## src/rtl/qar_dma_copy.sv

```systemverilog
// Word-granular memory-to-memory copy engine: reads one word from the source, writes it to
// the destination, and repeats for the programmed length over the QAR data-memory handshake.
module qar_dma_copy #(
    parameter int LEN_WIDTH      = 16,
    parameter int TIMEOUT_CYCLES = 64
) (
    input  logic                 clk,
    input  logic                 rst,
    input  logic                 start,
    input  logic                 abort,
    input  logic [31:0]          src_addr,
    input  logic [31:0]          dst_addr,
    input  logic [LEN_WIDTH-1:0] len,
    output logic                 busy,
    output logic                 done,
    output logic                 err,
    output logic                 aborted,
    output logic [LEN_WIDTH-1:0] words_done,
    output logic                 mem_valid,
    output logic                 mem_we,
    output logic [31:0]          mem_addr,
    output logic [31:0]          mem_wdata,
    input  logic                 mem_ready,
    input  logic [31:0]          mem_rdata
);

    localparam int WD_W = (TIMEOUT_CYCLES < 2) ? 1 : $clog2(TIMEOUT_CYCLES + 1);

    typedef enum logic [2:0] {IDLE, RD, RGAP, WR, WGAP, DONE} state_t;

    state_t                state_q;
    logic [31:0]           src_q, dst_q, buf_q, addr_q;
    logic [LEN_WIDTH-1:0]  remain_q, words_q;
    logic [WD_W-1:0]       wd_q;
    logic                  abort_pend_q, busy_q, done_q, err_q, aborted_q, valid_q, we_q;
    logic                  abort_pend_d, wd_expire;

    // An abort arriving in the very cycle a decision is made still counts as pending.
    assign abort_pend_d = abort_pend_q | abort;
    assign wd_expire    = (TIMEOUT_CYCLES != 0) && (wd_q == WD_W'(TIMEOUT_CYCLES - 1));

    always_ff @(posedge clk or posedge rst) begin
        if (rst) begin
            state_q      <= IDLE;
            src_q        <= '0;
            dst_q        <= '0;
            buf_q        <= '0;
            addr_q       <= '0;
            remain_q     <= '0;
            words_q      <= '0;
            wd_q         <= '0;
            abort_pend_q <= 1'b0;
            busy_q       <= 1'b0;
            done_q       <= 1'b0;
            err_q        <= 1'b0;
            aborted_q    <= 1'b0;
            valid_q      <= 1'b0;
            we_q         <= 1'b0;
        end else begin
            done_q <= 1'b0;
            case (state_q)
                IDLE: begin
                    abort_pend_q <= 1'b0;
                    if (start) begin
                        src_q     <= src_addr;
                        dst_q     <= dst_addr;
                        remain_q  <= len;
                        err_q     <= 1'b0;
                        aborted_q <= 1'b0;
                        words_q   <= '0;
                        busy_q    <= 1'b1;
                        if (src_addr[1:0] != 2'b00 || dst_addr[1:0] != 2'b00) begin
                            err_q   <= 1'b1;
                            done_q  <= 1'b1;
                            state_q <= DONE;
                        end else if (len == '0) begin
                            done_q  <= 1'b1;
                            state_q <= DONE;
                        end else begin
                            valid_q <= 1'b1;
                            we_q    <= 1'b0;
                            addr_q  <= src_addr;
                            wd_q    <= '0;
                            state_q <= RD;
                        end
                    end
                end
                RD: begin
                    abort_pend_q <= abort_pend_d;
                    if (mem_ready) begin
                        buf_q   <= mem_rdata;
                        src_q   <= src_q + 32'd4;
                        valid_q <= 1'b0;
                        // The request-free DONE cycle doubles as the gap when stopping early.
                        if (abort_pend_d) begin
                            aborted_q <= 1'b1;
                            done_q    <= 1'b1;
                            state_q   <= DONE;
                        end else begin
                            state_q <= RGAP;
                        end
                    end else if (wd_expire) begin
                        valid_q <= 1'b0;
                        err_q   <= 1'b1;
                        done_q  <= 1'b1;
                        state_q <= DONE;
                    end else begin
                        wd_q <= wd_q + WD_W'(1);
                    end
                end
                RGAP: begin
                    if (abort_pend_d) begin
                        aborted_q <= 1'b1;
                        done_q    <= 1'b1;
                        state_q   <= DONE;
                    end else begin
                        valid_q <= 1'b1;
                        we_q    <= 1'b1;
                        addr_q  <= dst_q;
                        wd_q    <= '0;
                        state_q <= WR;
                    end
                end
                WR: begin
                    abort_pend_q <= abort_pend_d;
                    if (mem_ready) begin
                        dst_q    <= dst_q + 32'd4;
                        words_q  <= words_q + LEN_WIDTH'(1);
                        remain_q <= remain_q - LEN_WIDTH'(1);
                        valid_q  <= 1'b0;
                        if (remain_q == LEN_WIDTH'(1)) begin
                            done_q  <= 1'b1;
                            state_q <= DONE;
                        end else if (abort_pend_d) begin
                            aborted_q <= 1'b1;
                            done_q    <= 1'b1;
                            state_q   <= DONE;
                        end else begin
                            state_q <= WGAP;
                        end
                    end else if (wd_expire) begin
                        valid_q <= 1'b0;
                        err_q   <= 1'b1;
                        done_q  <= 1'b1;
                        state_q <= DONE;
                    end else begin
                        wd_q <= wd_q + WD_W'(1);
                    end
                end
                WGAP: begin
                    if (abort_pend_d) begin
                        aborted_q <= 1'b1;
                        done_q    <= 1'b1;
                        state_q   <= DONE;
                    end else begin
                        valid_q <= 1'b1;
                        we_q    <= 1'b0;
                        addr_q  <= src_q;
                        wd_q    <= '0;
                        state_q <= RD;
                    end
                end
                DONE: begin
                    busy_q  <= 1'b0;
                    state_q <= IDLE;
                end
                default: state_q <= IDLE;
            endcase
        end
    end

    assign busy       = busy_q;
    assign done       = done_q;
    assign err        = err_q;
    assign aborted    = aborted_q;
    assign words_done = words_q;
    assign mem_valid  = valid_q;
    assign mem_we     = we_q;
    assign mem_addr   = addr_q;
    assign mem_wdata  = buf_q;

endmodule

```

## config.mk

```make
export PLATFORM = asap7
export DESIGN_NAME = qar_dma_copy
export DESIGN_NICKNAME = d
export VERILOG_FILES = /design/src/rtl/qar_dma_copy.sv
export SDC_FILE = /design/constraint.sdc
export NUM_CORES = 1
export LEC_CHECK = 0
export BUFFER_PORTS_ARGS = -buffer_cell BUFx2_ASAP7_75t_R
export CAP_MARGIN = 20
export CORE_UTILIZATION = 55
export CORNER = TC
export CTS_CLUSTER_DIAMETER = 25
export DETAILED_ROUTE_END_ITERATION = 10
export PLACE_DENSITY = 0.79
export SLEW_MARGIN = 20
export SYNTH_ARGS = -nofsm -noshare
export SYNTH_HDL_FRONTEND = slang
export SYNTH_SLANG_ARGS = --single-unit
```

## constraint.sdc

```tcl
# times in ps, capacitances in fF
create_clock -name clk -period 808 [get_ports clk]
set_input_delay 0 -clock clk [delete_from_list [all_inputs] [get_ports clk]]
set_output_delay 0 -clock clk [all_outputs]
set_load 5 [all_outputs]
```

## asap7_excerpts/config.mk

```make
# From asap7/config.mk (excerpt)
# The design's config.mk overrides what is set with ?=.
export DONT_USE_CELLS          = *x1p*_ASAP7* *xp*_ASAP7*
export DONT_USE_CELLS          += SDF* ICG*
export IO_PLACER_H             ?= M4
export IO_PLACER_V             ?= M5
export MIN_ROUTING_LAYER       ?= M2
export MIN_CLK_ROUTING_LAYER   ?= M4
export MAX_ROUTING_LAYER       ?= M7
```

## asap7_excerpts/tech.lef

```lef
# From asap7/lef/asap7_tech_1x_201209.lef (excerpt)
LAYER M1
  TYPE ROUTING ;
  DIRECTION VERTICAL ;
  PITCH 0.036 ;
  WIDTH 0.018 ;
END M1
LAYER M2
  TYPE ROUTING ;
  DIRECTION HORIZONTAL ;
  WIDTH 0.018 ;
  PITCH 0.045 0.036 ;
END M2
LAYER M3
  TYPE ROUTING ;
  DIRECTION VERTICAL ;
  PITCH 0.036 ;
  WIDTH 0.018 ;
END M3
LAYER M4
  TYPE ROUTING ;
  DIRECTION HORIZONTAL ;
  PITCH 0.048 ;
  WIDTH 0.024 ;
END M4
LAYER M5
  TYPE ROUTING ;
  DIRECTION VERTICAL ;
  PITCH 0.048 ;
  WIDTH 0.024 ;
END M5
LAYER M6
  TYPE ROUTING ;
  DIRECTION HORIZONTAL ;
  PITCH 0.064 ;
  WIDTH 0.032 ;
END M6
LAYER M7
  TYPE ROUTING ;
  DIRECTION VERTICAL ;
  PITCH 0.064 ;
  WIDTH 0.032 ;
  TYPE ROUTING ;
  DIRECTION VERTICAL ;
END M7
# From asap7/lef/asap7sc7p5t_28_R_1x_220121a.lef (excerpt)
SITE asap7sc7p5t
  CLASS CORE ;
  SIZE 0.054 BY 0.270 ;
END asap7sc7p5t
```

## asap7_excerpts/setRC.tcl

```tcl
# From asap7/setRC.tcl (excerpt)
# kohm/um and fF/um, for estimates until the routed wires are extracted.
set_layer_rc -layer M2 -resistance 4.62311E-02 -capacitance 1.84542E-01
set_layer_rc -layer M3 -resistance 3.63251E-02 -capacitance 1.53955E-01
set_layer_rc -layer M4 -resistance 2.03083E-02 -capacitance 1.89434E-01
set_layer_rc -layer M5 -resistance 1.93005E-02 -capacitance 1.71593E-01
set_layer_rc -layer M6 -resistance 1.18619E-02 -capacitance 1.76146E-01
set_layer_rc -layer M7 -resistance 1.25311E-02 -capacitance 1.47030E-01
set_wire_rc -signal -resistance 3.23151E-02 -capacitance 1.73323E-01
set_wire_rc -clock -resistance 5.13971E-02 -capacitance 1.44549E-01
```

## asap7_excerpts/cells.lib

```liberty
/* Excerpt of the cell library that the flow read, with its values unchanged. Cells: for some kinds
   of gate, the type with the most total area after synthesis (run 1). It also covers part of the
   worst setup path after synthesis (run 1). Delay tables are given for some arcs of that path, cut
   to the rows and columns near its slews and loads. Further tables are examples, with their first
   few index points only. All files have the units and conditions of the first. Everything else is
   left out. */
/* asap7/lib/NLDM/asap7sc7p5t_AO_RVT_TT_nldm_211120.lib.gz */
library (asap7sc7p5t_AO_RVT_TT_nldm_211120) {
  delay_model : table_lookup;
  capacitive_load_unit (1,ff);
  leakage_power_unit : "1pW";
  time_unit : "1ps";
  voltage_unit : "1V";
  input_threshold_pct_fall : 50;
  input_threshold_pct_rise : 50;
  nom_temperature : 25;
  nom_voltage : 0.7;
  output_threshold_pct_fall : 50;
  output_threshold_pct_rise : 50;
  slew_lower_threshold_pct_fall : 10;
  slew_lower_threshold_pct_rise : 10;
  slew_upper_threshold_pct_fall : 90;
  slew_upper_threshold_pct_rise : 90;
  operating_conditions (PVT_0P7V_25C) {
    process : 1;
    temperature : 25;
    voltage : 0.7;
  }
  lu_table_template (delay_template_7x7_x1) {
    variable_1 : input_net_transition;
    variable_2 : total_output_net_capacitance;
  }
  cell (AO21x1_ASAP7_75t_R) {
    area : 0.08748;
    leakage_power () {
      value : 121.333;
    }
    pin (Y) {
      direction : output;
      function : "(A1 * A2) + (B)";
    }
    pin (A1) {
      direction : input;
      capacitance : 0.556025;
    }
    pin (A2) {
      direction : input;
      capacitance : 0.57002;
    }
    pin (B) {
      direction : input;
      capacitance : 0.570737;
    }
  }
  cell (AOI21x1_ASAP7_75t_R) {
    area : 0.11664;
    pin (Y) {
      direction : output;
      function : "(!A1 * !B) + (!A2 * !B)";
      timing () {
        related_pin : "A1";
        timing_sense : negative_unate;
        timing_type : combinational;
        cell_rise (delay_template_7x7_x1) {
          index_1 ("5, 10, 20, 40");
          index_2 ("0.36, 0.72");
          values ( \
            "8.22399, 9.76198", \
            "9.4793, 11.0027", \
            "11.3523, 13.1862", \
            "14.0244, 16.2676" \
          );
        }
      }
    }
    pin (A1) {
      direction : input;
      capacitance : 1.11252;
    }
    pin (A2) {
      direction : input;
      capacitance : 0.963289;
    }
    pin (B) {
      direction : input;
      capacitance : 1.13437;
    }
  }
}
/* asap7/lib/NLDM/asap7sc7p5t_INVBUF_RVT_TT_nldm_220122.lib.gz */
library (asap7sc7p5t_INVBUF_RVT_TT_nldm_211120) {
  lu_table_template (delay_template_7x7_x1) {
    variable_1 : input_net_transition;
    variable_2 : total_output_net_capacitance;
  }
  cell (BUFx6f_ASAP7_75t_R) {
    area : 0.1458;
    pin (Y) {
      direction : output;
      function : "A";
      timing () {
        related_pin : "A";
        timing_sense : positive_unate;
        timing_type : combinational;
        cell_fall (delay_template_7x7_x1) {
          index_1 ("5, 10, 20");
          index_2 ("5.76, 11.52, 23.04");
          values ( \
            "18.1043, 21.8641, 28.5753", \
            "19.9362, 23.7036, 30.4251", \
            "23.4789, 27.2467, 33.9522" \
          );
        }
      }
    }
    pin (A) {
      direction : input;
      capacitance : 1.20287;
    }
  }
}
/* asap7/lib/NLDM/asap7sc7p5t_SEQ_RVT_TT_nldm_220123.lib */
library (asap7sc7p5t_SEQ_RVT_TT_nldm_220123) {
  lu_table_template (delay_template_7x7) {
    variable_1 : input_net_transition;
    variable_2 : total_output_net_capacitance;
  }
  power_lut_template (passive_power_template_7x1) {
    variable_1 : input_transition_time;
  }
  cell (DFFASRHQNx1_ASAP7_75t_R) {
    area : 0.37908;
    leakage_power () {
      value : 288.555;
    }
    pin (QN) {
      direction : output;
      function : "IQN";
      timing () {
        related_pin : "CLK";
        timing_sense : non_unate;
        timing_type : rising_edge;
        cell_fall (delay_template_7x7) {
          index_1 ("5, 10");
          index_2 ("2.88, 5.76");
          values ( \
            "67.2161, 80.6453", \
            "68.9454, 82.3745" \
          );
        }
      }
    }
    pin (CLK) {
      direction : input;
      capacitance : 0.462899;
      internal_power () {
        when : "(!D * !RESETN * !SETN * !QN)";
        rise_power (passive_power_template_7x1) {
          index_1 ("5, 10, 20");
          values ( \
            "0.267014, 0.264108, 0.259228" \
          );
        }
      }
    }
    pin (D) {
      direction : input;
      capacitance : 0.561679;
    }
    pin (RESETN) {
      direction : input;
      capacitance : 0.73979;
    }
    pin (SETN) {
      direction : input;
      capacitance : 1.07945;
    }
    ff (IQN,IQNN) {
      clear : "!SETN";
      clocked_on : "CLK";
      next_state : "!D";
      preset : "!RESETN";
    }
  }
}
/* asap7/lib/NLDM/asap7sc7p5t_SIMPLE_RVT_TT_nldm_211120.lib.gz */
library (asap7sc7p5t_SIMPLE_RVT_TT_nldm_211120) {
  lu_table_template (delay_template_7x7_x1) {
    variable_1 : input_net_transition;
    variable_2 : total_output_net_capacitance;
  }
  power_lut_template (power_template_7x7_x1) {
    variable_1 : input_transition_time;
    variable_2 : total_output_net_capacitance;
  }
  cell (NAND2x1_ASAP7_75t_R) {
    area : 0.08748;
    leakage_power () {
      value : 91.2355;
    }
    pin (Y) {
      direction : output;
      function : "(!A) + (!B)";
      internal_power () {
        related_pin : "B";
        rise_power (power_template_7x7_x1) {
          index_1 ("5, 10, 20");
          index_2 ("0.72, 1.44, 2.88");
          values ( \
            "0.193895, 0.201608, 0.207855", \
            "0.186267, 0.19231, 0.1993", \
            "0.178721, 0.183319, 0.190284" \
          );
        }
      }
    }
    pin (A) {
      direction : input;
      capacitance : 0.990183;
    }
    pin (B) {
      direction : input;
      capacitance : 0.990331;
    }
  }
  cell (OR5x1_ASAP7_75t_R) {
    area : 0.11664;
    pin (Y) {
      direction : output;
      function : "(A) + (B) + (C) + (D) + (E)";
      timing () {
        related_pin : "E";
        timing_sense : positive_unate;
        timing_type : combinational;
        cell_fall (delay_template_7x7_x1) {
          index_1 ("40, 80");
          index_2 ("2.88, 5.76");
          values ( \
            "63.4548, 75.3126", \
            "68.4875, 80.4544" \
          );
        }
      }
    }
    pin (A) {
      direction : input;
      capacitance : 0.516661;
    }
    pin (B) {
      direction : input;
      capacitance : 0.469667;
    }
    pin (C) {
      direction : input;
      capacitance : 0.468006;
    }
    pin (D) {
      direction : input;
      capacitance : 0.468636;
    }
    pin (E) {
      direction : input;
      capacitance : 0.505944;
    }
  }
}
```

Word level (Yosys, flattened, before mapping)

Index checks and enable logic that the tools add are counted.

Latch bits: 0
Input bits: 117
Register bits: 177
Memory bits (writable): 0
Memories: 0
Memory bits (read-only): 0

Reductions and logical operators: 23
Shift-type cells: 0
Order comparisons: 0
$add $sub $neg: 5
Multiplexer cells: 72
Eq/ne operators: 20
Bitwise operators: 1
Multiply operators: 0
Divide/modulo/power cells: 0

Operators by type and width:

| cell                                                                 | number |
|---|---|
| 32-bit 2-to-1 mux                                                    | 9 |
| 32-bit one-hot mux with 2 select lines                               | 2 |
| 32-bit one-hot mux with 3 select lines                               | 1 |
| 32-bit by 3-bit adder with 32-bit output, second input constant      | 2 |
| 16-bit 2-to-1 mux                                                    | 4 |
| 16-bit one-hot mux with 2 select lines                               | 2 |
| 7-bit 2-to-1 mux                                                     | 6 |
| 1-bit 2-to-1 mux                                                     | 30 |
| 3-bit 2-to-1 mux                                                     | 9 |
| 2-bit inequality test, second input constant                         | 11 |
| 7-bit one-hot mux with 3 select lines                                | 1 |
| 16-bit by 1-bit adder with 16-bit output, second input constant      | 1 |
| 16-bit by 1-bit == test with 1-bit output, second input constant     | 1 |
| 16-bit logical NOT                                                   | 1 |
| 16-bit by 1-bit subtractor with 16-bit output, second input constant | 1 |
| 3-bit one-hot mux with 5 select lines                                | 1 |
| 6-bit AND reduction                                                  | 2 |
| 2-bit nonzero test                                                   | 6 |
| 1-bit one-hot mux with 4 select lines                                | 2 |
| 7-bit by 1-bit adder with 7-bit output, second input constant        | 1 |
| 7-bit by 6-bit == test with 1-bit output, second input constant      | 1 |
| 7-bit AND reduction                                                  | 1 |
| 3-bit by 2-bit == test with 1-bit output, second input constant      | 2 |
| 3-bit == test, second input constant                                 | 2 |
| other kinds (15)                                                     | 22 |

Longest topological paths before layout

Gate-level depths: netlist (run 1).

Depth in word-level cells: 5
Mapped depth: 8
Depth with buffers taken out: 5

Least setup slack after synthesis (run 1)

OpenSTA, ideal clock, no wires.

Path kind: register -> register
Start: register src_q[6]
End: register src_q[23]
Slack: 489.6 ps
Required time: 785.2 ps
Arrival: 295.6 ps
Path buffers: 2
Period minus slack after synthesis: 318.4 ps
Library setup time: 22.8 ps
Cell stages (with the launch flop): 8
Path through: DFFASRHQNx1 OR5x1 OR3x1 BUFx6f BUFx12f OR3x1 OR3x1 AOI21x1

Longest elaborated chain between the ends: 3

Ends and longest elaborated chain:

| element                                  | RTL line | RTL |
|---|---|---|
| from (decl)                              | 32       | `logic [31:0] src_q, dst_q, buf_q, addr_q;` |
| from (signal assigned)                   | 65       | `src_q <= src_addr;` |
| from (signal assigned)                   | 92       | `src_q <= src_q + 32'd4;` |
| 32-bit by 3-bit adder with 32-bit output | 92       |  |
| 32-bit 2-to-1 mux                        | 90       | `if (mem_ready) begin` |
| 32-bit one-hot mux with 2 select lines   | 61       | `case (state_q)` |

No other way between the ends. The select of a mux whose other input is x is not followed.
A chain may end at the register's enable or synchronous reset.

Worst setup path after layout (run 1)

Start: register state_q[0]
End: register addr_q[17] (netlist: mem_addr[17])

Longest elaborated chain between the ends: 3
Elaborated cells on any way between the ends: 11
Those cells by class: eq/ne (7); mux (1); reduce/logical (3)

Ends and longest elaborated chain:

| element                                                                             | RTL line | RTL |
|---|---|---|
| from (decl)                                                                         | 31       | `state_t state_q;` |
| from (signal assigned)                                                              | 44       | `state_q <= IDLE;` |
| from (signal assigned)                                                              | 75       | `state_q <= DONE;` |
| from (signal assigned)                                                              | 78       | `state_q <= DONE;` |
| 3-bit by 2-bit == test with 1-bit output, or another cell as far along              | 61       |  |
| 2-bit inequality test (no source line) / 3-bit nonzero test (equally long branches) | n/a      |  |
| 6-bit AND reduction (no source line)                                                | n/a      |  |
| to (signal assigned)                                                                | 82       | `addr_q <= src_addr;` |
| to (signal assigned)                                                                | 119      | `addr_q <= dst_q;` |
| to (signal assigned)                                                                | 158      | `addr_q <= src_q;` |
| to (decl)                                                                           | 32       |  |

Parallel ways exist; a longest one is shown, timed or not.

The excerpt's cells in the synthesized netlist (run 1)

Instances and area:

| cell type                     | number | area of all instances (sq um) |
|---|---|---|
| DFFASRHQNx1                   | 177    | 67.097 |
| NAND2x1                       | 91     | 7.961 |
| AO21x1                        | 77     | 6.736 |
| AOI21x1                       | 55     | 6.415 |
| OR5x1                         | 12     | 1.400 |
| BUFx6f                        | 1      | 0.146 |
| types not in the excerpt (35) | 702    | 65.231 |
| total                         | 1115   | 154.985 |

Cell delays on the worst setup path before layout (run 1)

OpenSTA, ideal clock, no wires.

Path kind: register -> register
Launch clock arrival: 0.0 ps

Arc by arc:

| cell type   | arc       | edge in and out | input slew (ps) | fanout | output load (fF) | cell delay (ps) | output arrival (ps) |
|---|---|---|---|---|---|---|---|
| DFFASRHQNx1 | CLK -> QN | rise -> fall    | 0.0             | 4      | 3.22             | 67.1            | 67.1 |
| OR5x1       | E -> Y    | fall -> fall    | 40.3            | 7      | 4.27             | 69.2            | 136.3 |
| OR3x1       | C -> Y    | fall -> fall    | 40.7            | 1      | 1.20             | 37.4            | 173.7 |
| BUFx6f      | A -> Y    | fall -> fall    | 15.7            | 9      | 6.72             | 22.6            | 196.2 |
| BUFx12f     | A -> Y    | fall -> fall    | 12.4            | 10     | 6.72             | 19.4            | 215.6 |
| OR3x1       | C -> Y    | fall -> fall    | 9.2             | 3      | 2.10             | 35.2            | 250.8 |
| OR3x1       | C -> Y    | fall -> fall    | 21.1            | 1      | 1.11             | 33.3            | 284.1 |
| AOI21x1     | A1 -> Y   | fall -> rise    | 15.4            | 1      | 0.56             | 11.4            | 295.6 |

Arrival: 295.6 ps
Required time: 785.2 ps
Slack: 489.6 ps

==> results of run 1 <==
report_power, final:
part / leakage [nW] / internal, mW / switching (mW) / total, mW
clock: 7.23 / 0.103 / 0.117 / 0.220
sequential: 31.2 / 0.421 / 0.144 / 0.565
combinational: 120 / 0.442 / 0.532 / 0.975
area by class of cell:
type                       count  area (um^2)
multi-input combinational    708         75.1
sequential                   177         67.1
fill                        1159         56.4
timing repair buffer         714         53.5
tie                          177         7.74
inverter                     147         6.47
clock buffer                  19         3.62
tap                          122         3.56
clock inverter                13         2.32
state kept, by name (all words and copies together), names as in the netlist, 3 cells and up:
name and flops:
src_q 32, dst_q 32, remain_q 16, wd_q 7
words_done 16, state_q 3, mem_wdata 32, mem_addr 32
metrics by stage:
stage          setup slack (ps)  instance area (um^2)
2_1_floorplan               325                   163
3_3_place_gp                224                   175
3_5_place_dp                220                   175
4_1_cts                     214                   204
5_1_grt                     187                   219
6_report                    203                   219
cell families after synthesis:
kind of cell / after synthesis
buffers and inverters: 229
AND/OR/NAND/NOR: 343
other: 1
flip-flops: 177
XOR/XNOR: 5
AO/OA/AOI/OAI: 360
worst paths after layout:
| check | to | start | slack (ps) | depth (start not counted) |
|---|---|---|---|---|
| setup / recovery | mem_addr[17] | state_q[0] | 203 | 6 |
| hold / removal | mem_addr[22] | src_addr[22] | 2 | 6 |
| setup reg to reg | mem_addr[17] | state_q[0] | 203 | 6 |
| hold reg to reg | mem_addr[22] | mem_addr[22] | 57 | 1 |
| max in group asynchronous | dst_q[13] | rst | 665 | 10 |
| min in group asynchronous | dst_q[1] | rst | 12 | 8 |
routing by layer:
metal  up-vias  GRT usage [%]  wire, um
M1        5509              -         -
M2        8123           32.0      1320
M3        1780           31.9      2600
M4         239           4.27       722
M5           4           4.49       221
M6           0         0.0178         3
M7           -         0.0486         0
placed cells by master, fill, tap and decap left out, types with 7 or more instances in the layout:
| cell | instances |
|---|---|
| OR4x1 | 29 |
| AOI22x1 | 18 |
| AND3x1 | 35 |
| OR5x1 | 12 |
| NOR2x1 | 21 |
| DFFASRHQNx1 | 177 |
| BUFx10 | 16 |
| AND4x1 | 51 |
| OA21x2 | 65 |
| OR2x2 | 20 |
| AOI21x1 | 55 |
| AND2x2 | 20 |
| OA211x2 | 11 |
| INVx1 | 146 |
| TIEHIx1 | 177 |
| NAND2x1 | 91 |
| AO21x1 | 77 |
| OAI21x1 | 35 |
| BUFx3 | 7 |
| OR3x1 | 50 |
| BUFx2 | 703 |
| AO32x1 | 24 |
| OA33x2 | 32 |
| OAI22x1 | 10 |
| AO221x1 | 19 |
worst min-delay path, delay by kind of cell:
family / cells / cell delay (ps)
buffers and inverters: 3 / 52
AND/OR/NAND/NOR: 2 / 28
AO/OA/AOI/OAI: 1 / 8
timing repair:
action	4_1_cts	5_1_grt
setup endpoints to repair	0	0
hold buffers	316	184
hold endpoints to repair	196	139
==> flow_summary.json, run 1 <==
{
  "power.leakage_nw": 158,
  "fp.dieW_um": 18.8,
  "htree_levels": 4,
  "dpl.hpwl_mm": 2.72,
  "vdd_drop_max_uv": 3830,
  "rsz0062_at_grt": "false",
  "final_max_slew_viol_count": 0,
  "ys_seq_elements": 177,
  "yosysMostFrequentCell": "DFFASRHQNx1",
  "synth_comb_area_leader": "compound AO/OA/AOI/OAI gates",
  "cp.required_ps": 874,
  "root_buffer": "BUFx4",
  "slew_headroom_pct": 27.2,
  "crit_arrival_ps": 671,
  "antenna_left": 0,
  "vias_per_cell": 7.54,
  "cts_setup_buffers": 0,
  "fp.dieH_um": 18.8,
  "rows": 61,
  "grt_pass1_vias": 13400,
  "clock_sinks": 177,
  "portBuffers": 202,
  "yosysUniqueCellTypes": 41,
  "wire_per_inst_um": 2.34,
  "fin_util_pct": 79.6,
  "worstMarginPinSlew_ps": 233,
  "crit_path_end_kind": "register",
  "cp_slowest_stage_delay_ps": 122,
  "synth_area_leaders": "DFFASRHQNx1 (43%), NAND2x1 (5.1%), AO21x1 (4.3%)",
  "synthSimpleGateAreaFrac_pct": 20.8,
  "hold_class": "in2reg",
  "final_hold_viol_count": 0,
  "drc": 0,
  "finalCriticalPeriod_ps": 605,
  "fmax_mhz": 1650,
  "cts_buffer_depth": 2,
  "ys_warn_count": 1,
  "cp.buffers_inverters": 1,
  "synth_compound_area_share_pct": 27.1,
  "grt_max_degree": 137,
  "power_density_mw_per_mm2": 8020,
  "wirelength_mm": 4.87,
  "design.die.area_um2": 353,
  "initialDrtViolationCount": 519,
  "insertion_delay_ps": 91,
  "synth.avg_cell_area_um2": 0.139,
  "status": "finished, final reports clean",
  "grt_pass1_wl_mm": 6.69,
  "synthTopCellsByCount": "DFFASRHQNx1 (177), INVx1 (147), NAND2x1 (91), AO21x1 (77), BUFx2 (73)",
  "nets": 2059,
  "grt.total_usage_pct": 14.8,
  "ys_async_sr_fraction_pct": 100,
  "max_cap_viol_count": 0,
  "syn2layout_area_growth_pct": 41.5,
  "critPathSlowestCell": "DFFASRHQNx1",
  "core-area_um2": 276,
  "gp_congestion": 0.580,
  "finalClockSkew_ps": 8.17,
  "setup_violations": 0,
  "crit_chain": "NAND2x1 > BUFx3 > OA22x2 > OA211x2 > NAND2x2 > AOI21x1",
  "cts.clk_slew.worst_paths_ps": 22,
  "crit_family": "compound AO/OA/AOI/OAI gates",
  "worstSetupStartpointType": "register",
  "synth_xor_area_share_pct": 0.517,
  "critPathKind": "reg2reg",
  "setup_tns_ps": 0,
  "dp_cells": 1541,
  "fin_total_pwr_mw": 1.76,
  "overflow": 0,
  "initial_utilization_pct": 56.2,
  "ios": 203,
  "num_vias": 15700,
  "hold_slack_ps": 1.56,
  "cts_resized": 0,
  "cts_tree": "built",
  "netlist_area_um2": 155,
  "drive_above_1_share_pct": 46.8,
  "synth_largest_area_cell": "DFFASRHQNx1",
  "diodes": 0,
  "cts_inserted_buffers": 17,
  "syn_inst": 1115,
  "synth_fa_ha_area_share_pct": 0,
  "firstDrtPassIters": 6,
  "finalNonFillerCells": 2077,
  "synth_top_cell_area_share_pct": 43.3,
  "synth_ff_type": "DFFASRHQNx1",
  "crit_fanout": 36,
  "fin_crit_sh_pct": 74.8,
  "seq_area_frac_synth_pct": 43.3
}
Note: power is estimated with default switching activity, not from simulation.
==> run 2: changes to the inputs <==
clock period = 570 ps   (was 808 ps; I/O delays follow)
==> flow_summary.json, run 2 (same netlist as run 1, synthesis figures left out) <==
{
  "power.leakage_nw": 158,
  "design.die.area_um2": 353,
  "slew_headroom_pct": 29.7,
  "power_density_mw_per_mm2": 11400,
  "firstDrtPassIters": 4,
  "wirelength_mm": 4.79,
  "htree_levels": 4,
  "diodes": 0,
  "finalClockSkew_ps": 7.75,
  "setup_tns_ps": 0,
  "setup_violations": 0,
  "initial_utilization_pct": 56.2,
  "top_layer": "M6",
  "ios": 203,
  "m2_length_mm": 1.32,
  "fp.dieH_um": 18.8,
  "rows": 61,
  "rsz0062_at_grt": "false",
  "grt_pass1_vias": 13300,
  "portBuffers": 202,
  "final_cell_mix": "BUFx2 (701), DFFASRHQNx1 (177), TIEHIx1 (177)",
  "grt_max_degree": 103,
  "max_cap_viol_count": 0,
  "wire_per_inst_um": 2.30,
  "critPathKind": "reg2reg",
  "initialDrtViolationCount": 561,
  "num_vias": 15500,
  "core-area_um2": 276,
  "overflow": 0,
  "antenna_left": 0,
  "status": "finished, final reports clean",
  "syn2layout_area_growth_pct": 41.4,
  "grt_pass1_wl_mm": 6.59,
  "vias_per_cell": 7.47,
  "cts_buffer_depth": 2,
  "final_max_slew_viol_count": 0,
  "wl_m3_mm": 2.53,
  "worstMarginPinSlew_ps": 225,
  "routed-wl-m4_um": 703,
  "crit_arrival_ps": 548,
  "cts_inserted_buffers": 17,
  "holdPathStages": 5,
  "fin_util_pct": 79.5,
  "fin_crit_sh_pct": 82.7,
  "root_buffer": "BUFx4",
  "finalCriticalPeriod_ps": 472,
  "crit_fanout": 36,
  "final_common_cell": "BUFx2",
  "dp_cells": 1546,
  "crit_path_end_kind": "register",
  "cts_tree": "built",
  "drc": 0,
  "insertion_delay_ps": 91,
  "fmax_mhz": 2120,
  "drive_above_1_share_pct": 46.8,
  "nets": 2061,
  "cts_setup_buffers": 0,
  "vdd_drop_max_uv": 5740,
  "grt.total_usage_pct": 14.7,
  "clock_sinks": 177,
  "final_hold_viol_count": 0,
  "cp.required_ps": 647,
  "fp.dieW_um": 18.8,
  "dpl.hpwl_mm": 2.72,
  "hold_class": "in2reg",
  "ff2ff_path_depth": 6,
  "finalNonFillerCells": 2079,
  "gp_congestion": 0.607,
  "cts.clk_slew.worst_paths_ps": 21,
  "worstSetupStartpointType": "register"
}
[run 2: what timing repair did]
action | 4_1_cts | 5_1_grt
endpoints found under the hold margin | 256 | 246
hold buffers | 318 | 181
gates resized for setup | 0 | 0
[run 2: layout make-up]
type | instances | area, um^2
Multi-Input combinational cell | 708 | 75.1
Clock buffer | 19 | 3.75
Clock inverter | 13 | 2.25
Tap cell | 122 | 3.56
Inverter | 147 | 6.47
Timing Repair Buffer | 716 | 53.2
Sequential cell | 177 | 67.1
Fill cell | 1177 | 56.6
Tie cell | 177 | 7.74
[run 2: worst max-delay path, stage by stage (launching register included)]
cell         delay, ps
DFFASRHQNx1        104
NAND2x1             17
BUFx3               46
OA22x2              39
OA211x2             78
NAND2x2            113
AOI21x1             25
[run 2: where the power goes]
| part | switching, mW | internal, mW |
|---|---|---|
| sequential | 0.201 | 0.597 |
| clock | 0.163 | 0.151 |
| combinational | 0.752 | 0.623 |
| total | 1.12 | 1.37 |
[run 2: final timing paths]
check                            endpoint  slack [ps]    startpoint
min reg2reg                  mem_addr[21]          57  mem_addr[21]
max in group asynchronous    mem_addr[19]         417           rst
max                          mem_addr[31]          98    state_q[2]
min in group asynchronous  words_done[15]           3           rst
min                            state_q[0]         0.4     mem_ready
max reg2reg                  mem_addr[31]          98    state_q[2]
[run 2: per-layer routing]
layer  vias to the layer above  global-route usage, %
M2                        8126                   31.9
M4                         241                   4.15
M3                        1646                   31.3
M7                           -                 0.0486
M5                           2                   4.51
M6                           0                 0.0178
M1                        5513                      -
[run 2: through the flow]
stage	total power [mW]	instance area (um^2)	hold slack (ps)	setup slack, ps
6_report	2.49	219	0.443	98.4
5_1_grt	2.55	219	-3.14	80.9
4_1_cts	2.39	205	-47.8	115
3_5_place_dp	1.93	176	26.6	121
3_3_place_gp	1.91	176	25.9	122
2_1_floorplan	1.74	163	4.64	86.9
==> run 3: changes to the inputs <==
clock period = 490 ps   (was 570 ps; I/O delays follow)
==> flow_summary.json, run 3 (same netlist as run 1, synthesis figures left out) <==
{
  "status": "finished, final reports clean",
  "grt.total_usage_pct": 14.6,
  "insertion_delay_ps": 89,
  "num_vias": 15400,
  "power_density_mw_per_mm2": 13200,
  "pwr-share-seq_pct": 32.1,
  "setup_tns_ps": 0,
  "m2_length_mm": 1.31,
  "fp.dieW_um": 18.8,
  "antenna_left": 0,
  "crit_fanout": 46,
  "slew_headroom_pct": 31.9,
  "cts_inserted_buffers": 17,
  "p_sw_mw": 1.28,
  "layout.area.seq_um2": 67.1,
  "setup_violations": 0,
  "hold_buffers": 319,
  "htree_levels": 4,
  "finalCriticalPeriod_ps": 449,
  "cts_setup_buffers": 0,
  "power.leakage_nw": 158,
  "critPathKind": "reg2reg",
  "final_hold_viol_count": 0,
  "wl_m3_mm": 2.44,
  "rsz0062_at_grt": "false",
  "overflow": 0,
  "grt_pass1_vias": 13200,
  "pre_cts_ws_ps": 70.9,
  "portBuffers": 202,
  "gp_congestion": 0.578,
  "finalClockSkew_ps": 6.22,
  "wire_per_inst_um": 2.23,
  "rows": 61,
  "initialDrtViolationCount": 543,
  "firstDrtPassIters": 4,
  "cts_tree": "built",
  "clock_sinks": 177,
  "top_layer": "M6",
  "internal_power_mw": 1.60,
  "fp.dieH_um": 18.8,
  "syn2layout_area_growth_pct": 40.9,
  "combPwrFrac_pct": 55.6,
  "diodes": 0,
  "fillers": 1224,
  "nets": 2067,
  "drc": 0,
  "final_max_slew_viol_count": 0,
  "grt_pass1_wl_mm": 6.57,
  "fin_util_pct": 79.2,
  "design.die.area_um2": 353,
  "crit_path_end_kind": "register",
  "cts.clk_slew.worst_paths_ps": 23,
  "initial_utilization_pct": 56.2,
  "wirelength_mm": 4.65,
  "cts_buffer_depth": 2,
  "final_common_cell": "BUFx2",
  "crit_arrival_ps": 516,
  "worst_slack_ps": 41.3,
  "final_cell_mix": "BUFx2 (701), DFFASRHQNx1 (177), TIEHIx1 (177)",
  "grt_max_degree": 71,
  "core-area_um2": 276,
  "switching_share_pct": 44.5,
  "drive_above_1_share_pct": 47.0,
  "cp.required_ps": 558,
  "dp_cells": 1554,
  "fin_crit_sh_pct": 91.6,
  "ios": 203,
  "worstSetupStartpointType": "register",
  "dpl.hpwl_mm": 2.75,
  "worstMarginPinSlew_ps": 218,
  "routed-wl-m4_um": 692,
  "max_cap_viol_count": 0,
  "vdd_drop_max_uv": 5510,
  "multi_input_area_um2": 75.1,
  "finalNonFillerCells": 2085,
  "fmax_mhz": 2230,
  "vias_per_cell": 7.40,
  "hold_class": "in2reg",
  "root_buffer": "BUFx4",
  "p_clk_share_pct": 12.3
}
## run 3: cell type report
| cell class | instances | share of cell area (%) |
|---|---|---|
| Sequential cell | 177 | 30.7 |
| Clock buffer | 20 | 1.76 |
| Multi-Input combinational cell | 708 | 34.4 |
| Inverter | 147 | 2.96 |
| Tie cell | 177 | 3.54 |
| Timing Repair Buffer | 722 | 24.4 |
| Clock inverter | 12 | 0.641 |
| Tap cell | 122 | 1.63 |
## run 3: power by group through the flow
stage | sequential [mW] | combinational, mW | clock [mW]
3_3_place_gp | 0.921 | 1.31 | 0
4_1_cts | 0.914 | 1.52 | 0.354
5_1_grt | 0.933 | 1.65 | 0.367
3_5_place_dp | 0.922 | 1.33 | 0
2_1_floorplan | 0.873 | 1.15 | 0
6_report | 0.925 | 1.60 | 0.356
## run 3: final timing paths
kind                          startpoint            end  slack (ps)  cells after the start
min                        mem_rdata[29]  mem_wdata[29]         0.8                      6
max in group asynchronous            rst   mem_addr[20]         419                      7
min in group asynchronous            rst        wd_q[0]           8                      7
min reg2reg                 mem_addr[20]   mem_addr[20]          57                      1
max                           state_q[1]       dst_q[6]          41                      7
max reg2reg                   state_q[1]       dst_q[6]          41                      7
## run 3: per-layer routing
| metal | track usage [%] | up-vias |
|---|---|---|
| M7 | 0 | - |
| M6 | 0 | 0 |
| M5 | 4.56 | 3 |
| M4 | 3.46 | 241 |
| M3 | 30.2 | 1604 |
| M2 | 33.4 | 8066 |
| M1 | - | 5525 |
## run 3: per-stage QoR
step | area, um^2 | hold slack, ps | total power, mW
detailed placement | 177 | 25.9 | 2.25
CTS | 205 | -47.8 | 2.78
global placement | 177 | 26.0 | 2.23
global route | 218 | -2.20 | 2.95
floorplan | 163 | 4.64 | 2.03
finish | 218 | 0.762 | 2.88
## run 3: critical path, stage by stage (launching register included)
cell and delay, ps:
DFFASRHQNx1 109, AND3x1 66, BUFx3 38, AND2x2 98
AO32x1 50, BUFx2 22, AO21x1 17, BUFx2 19
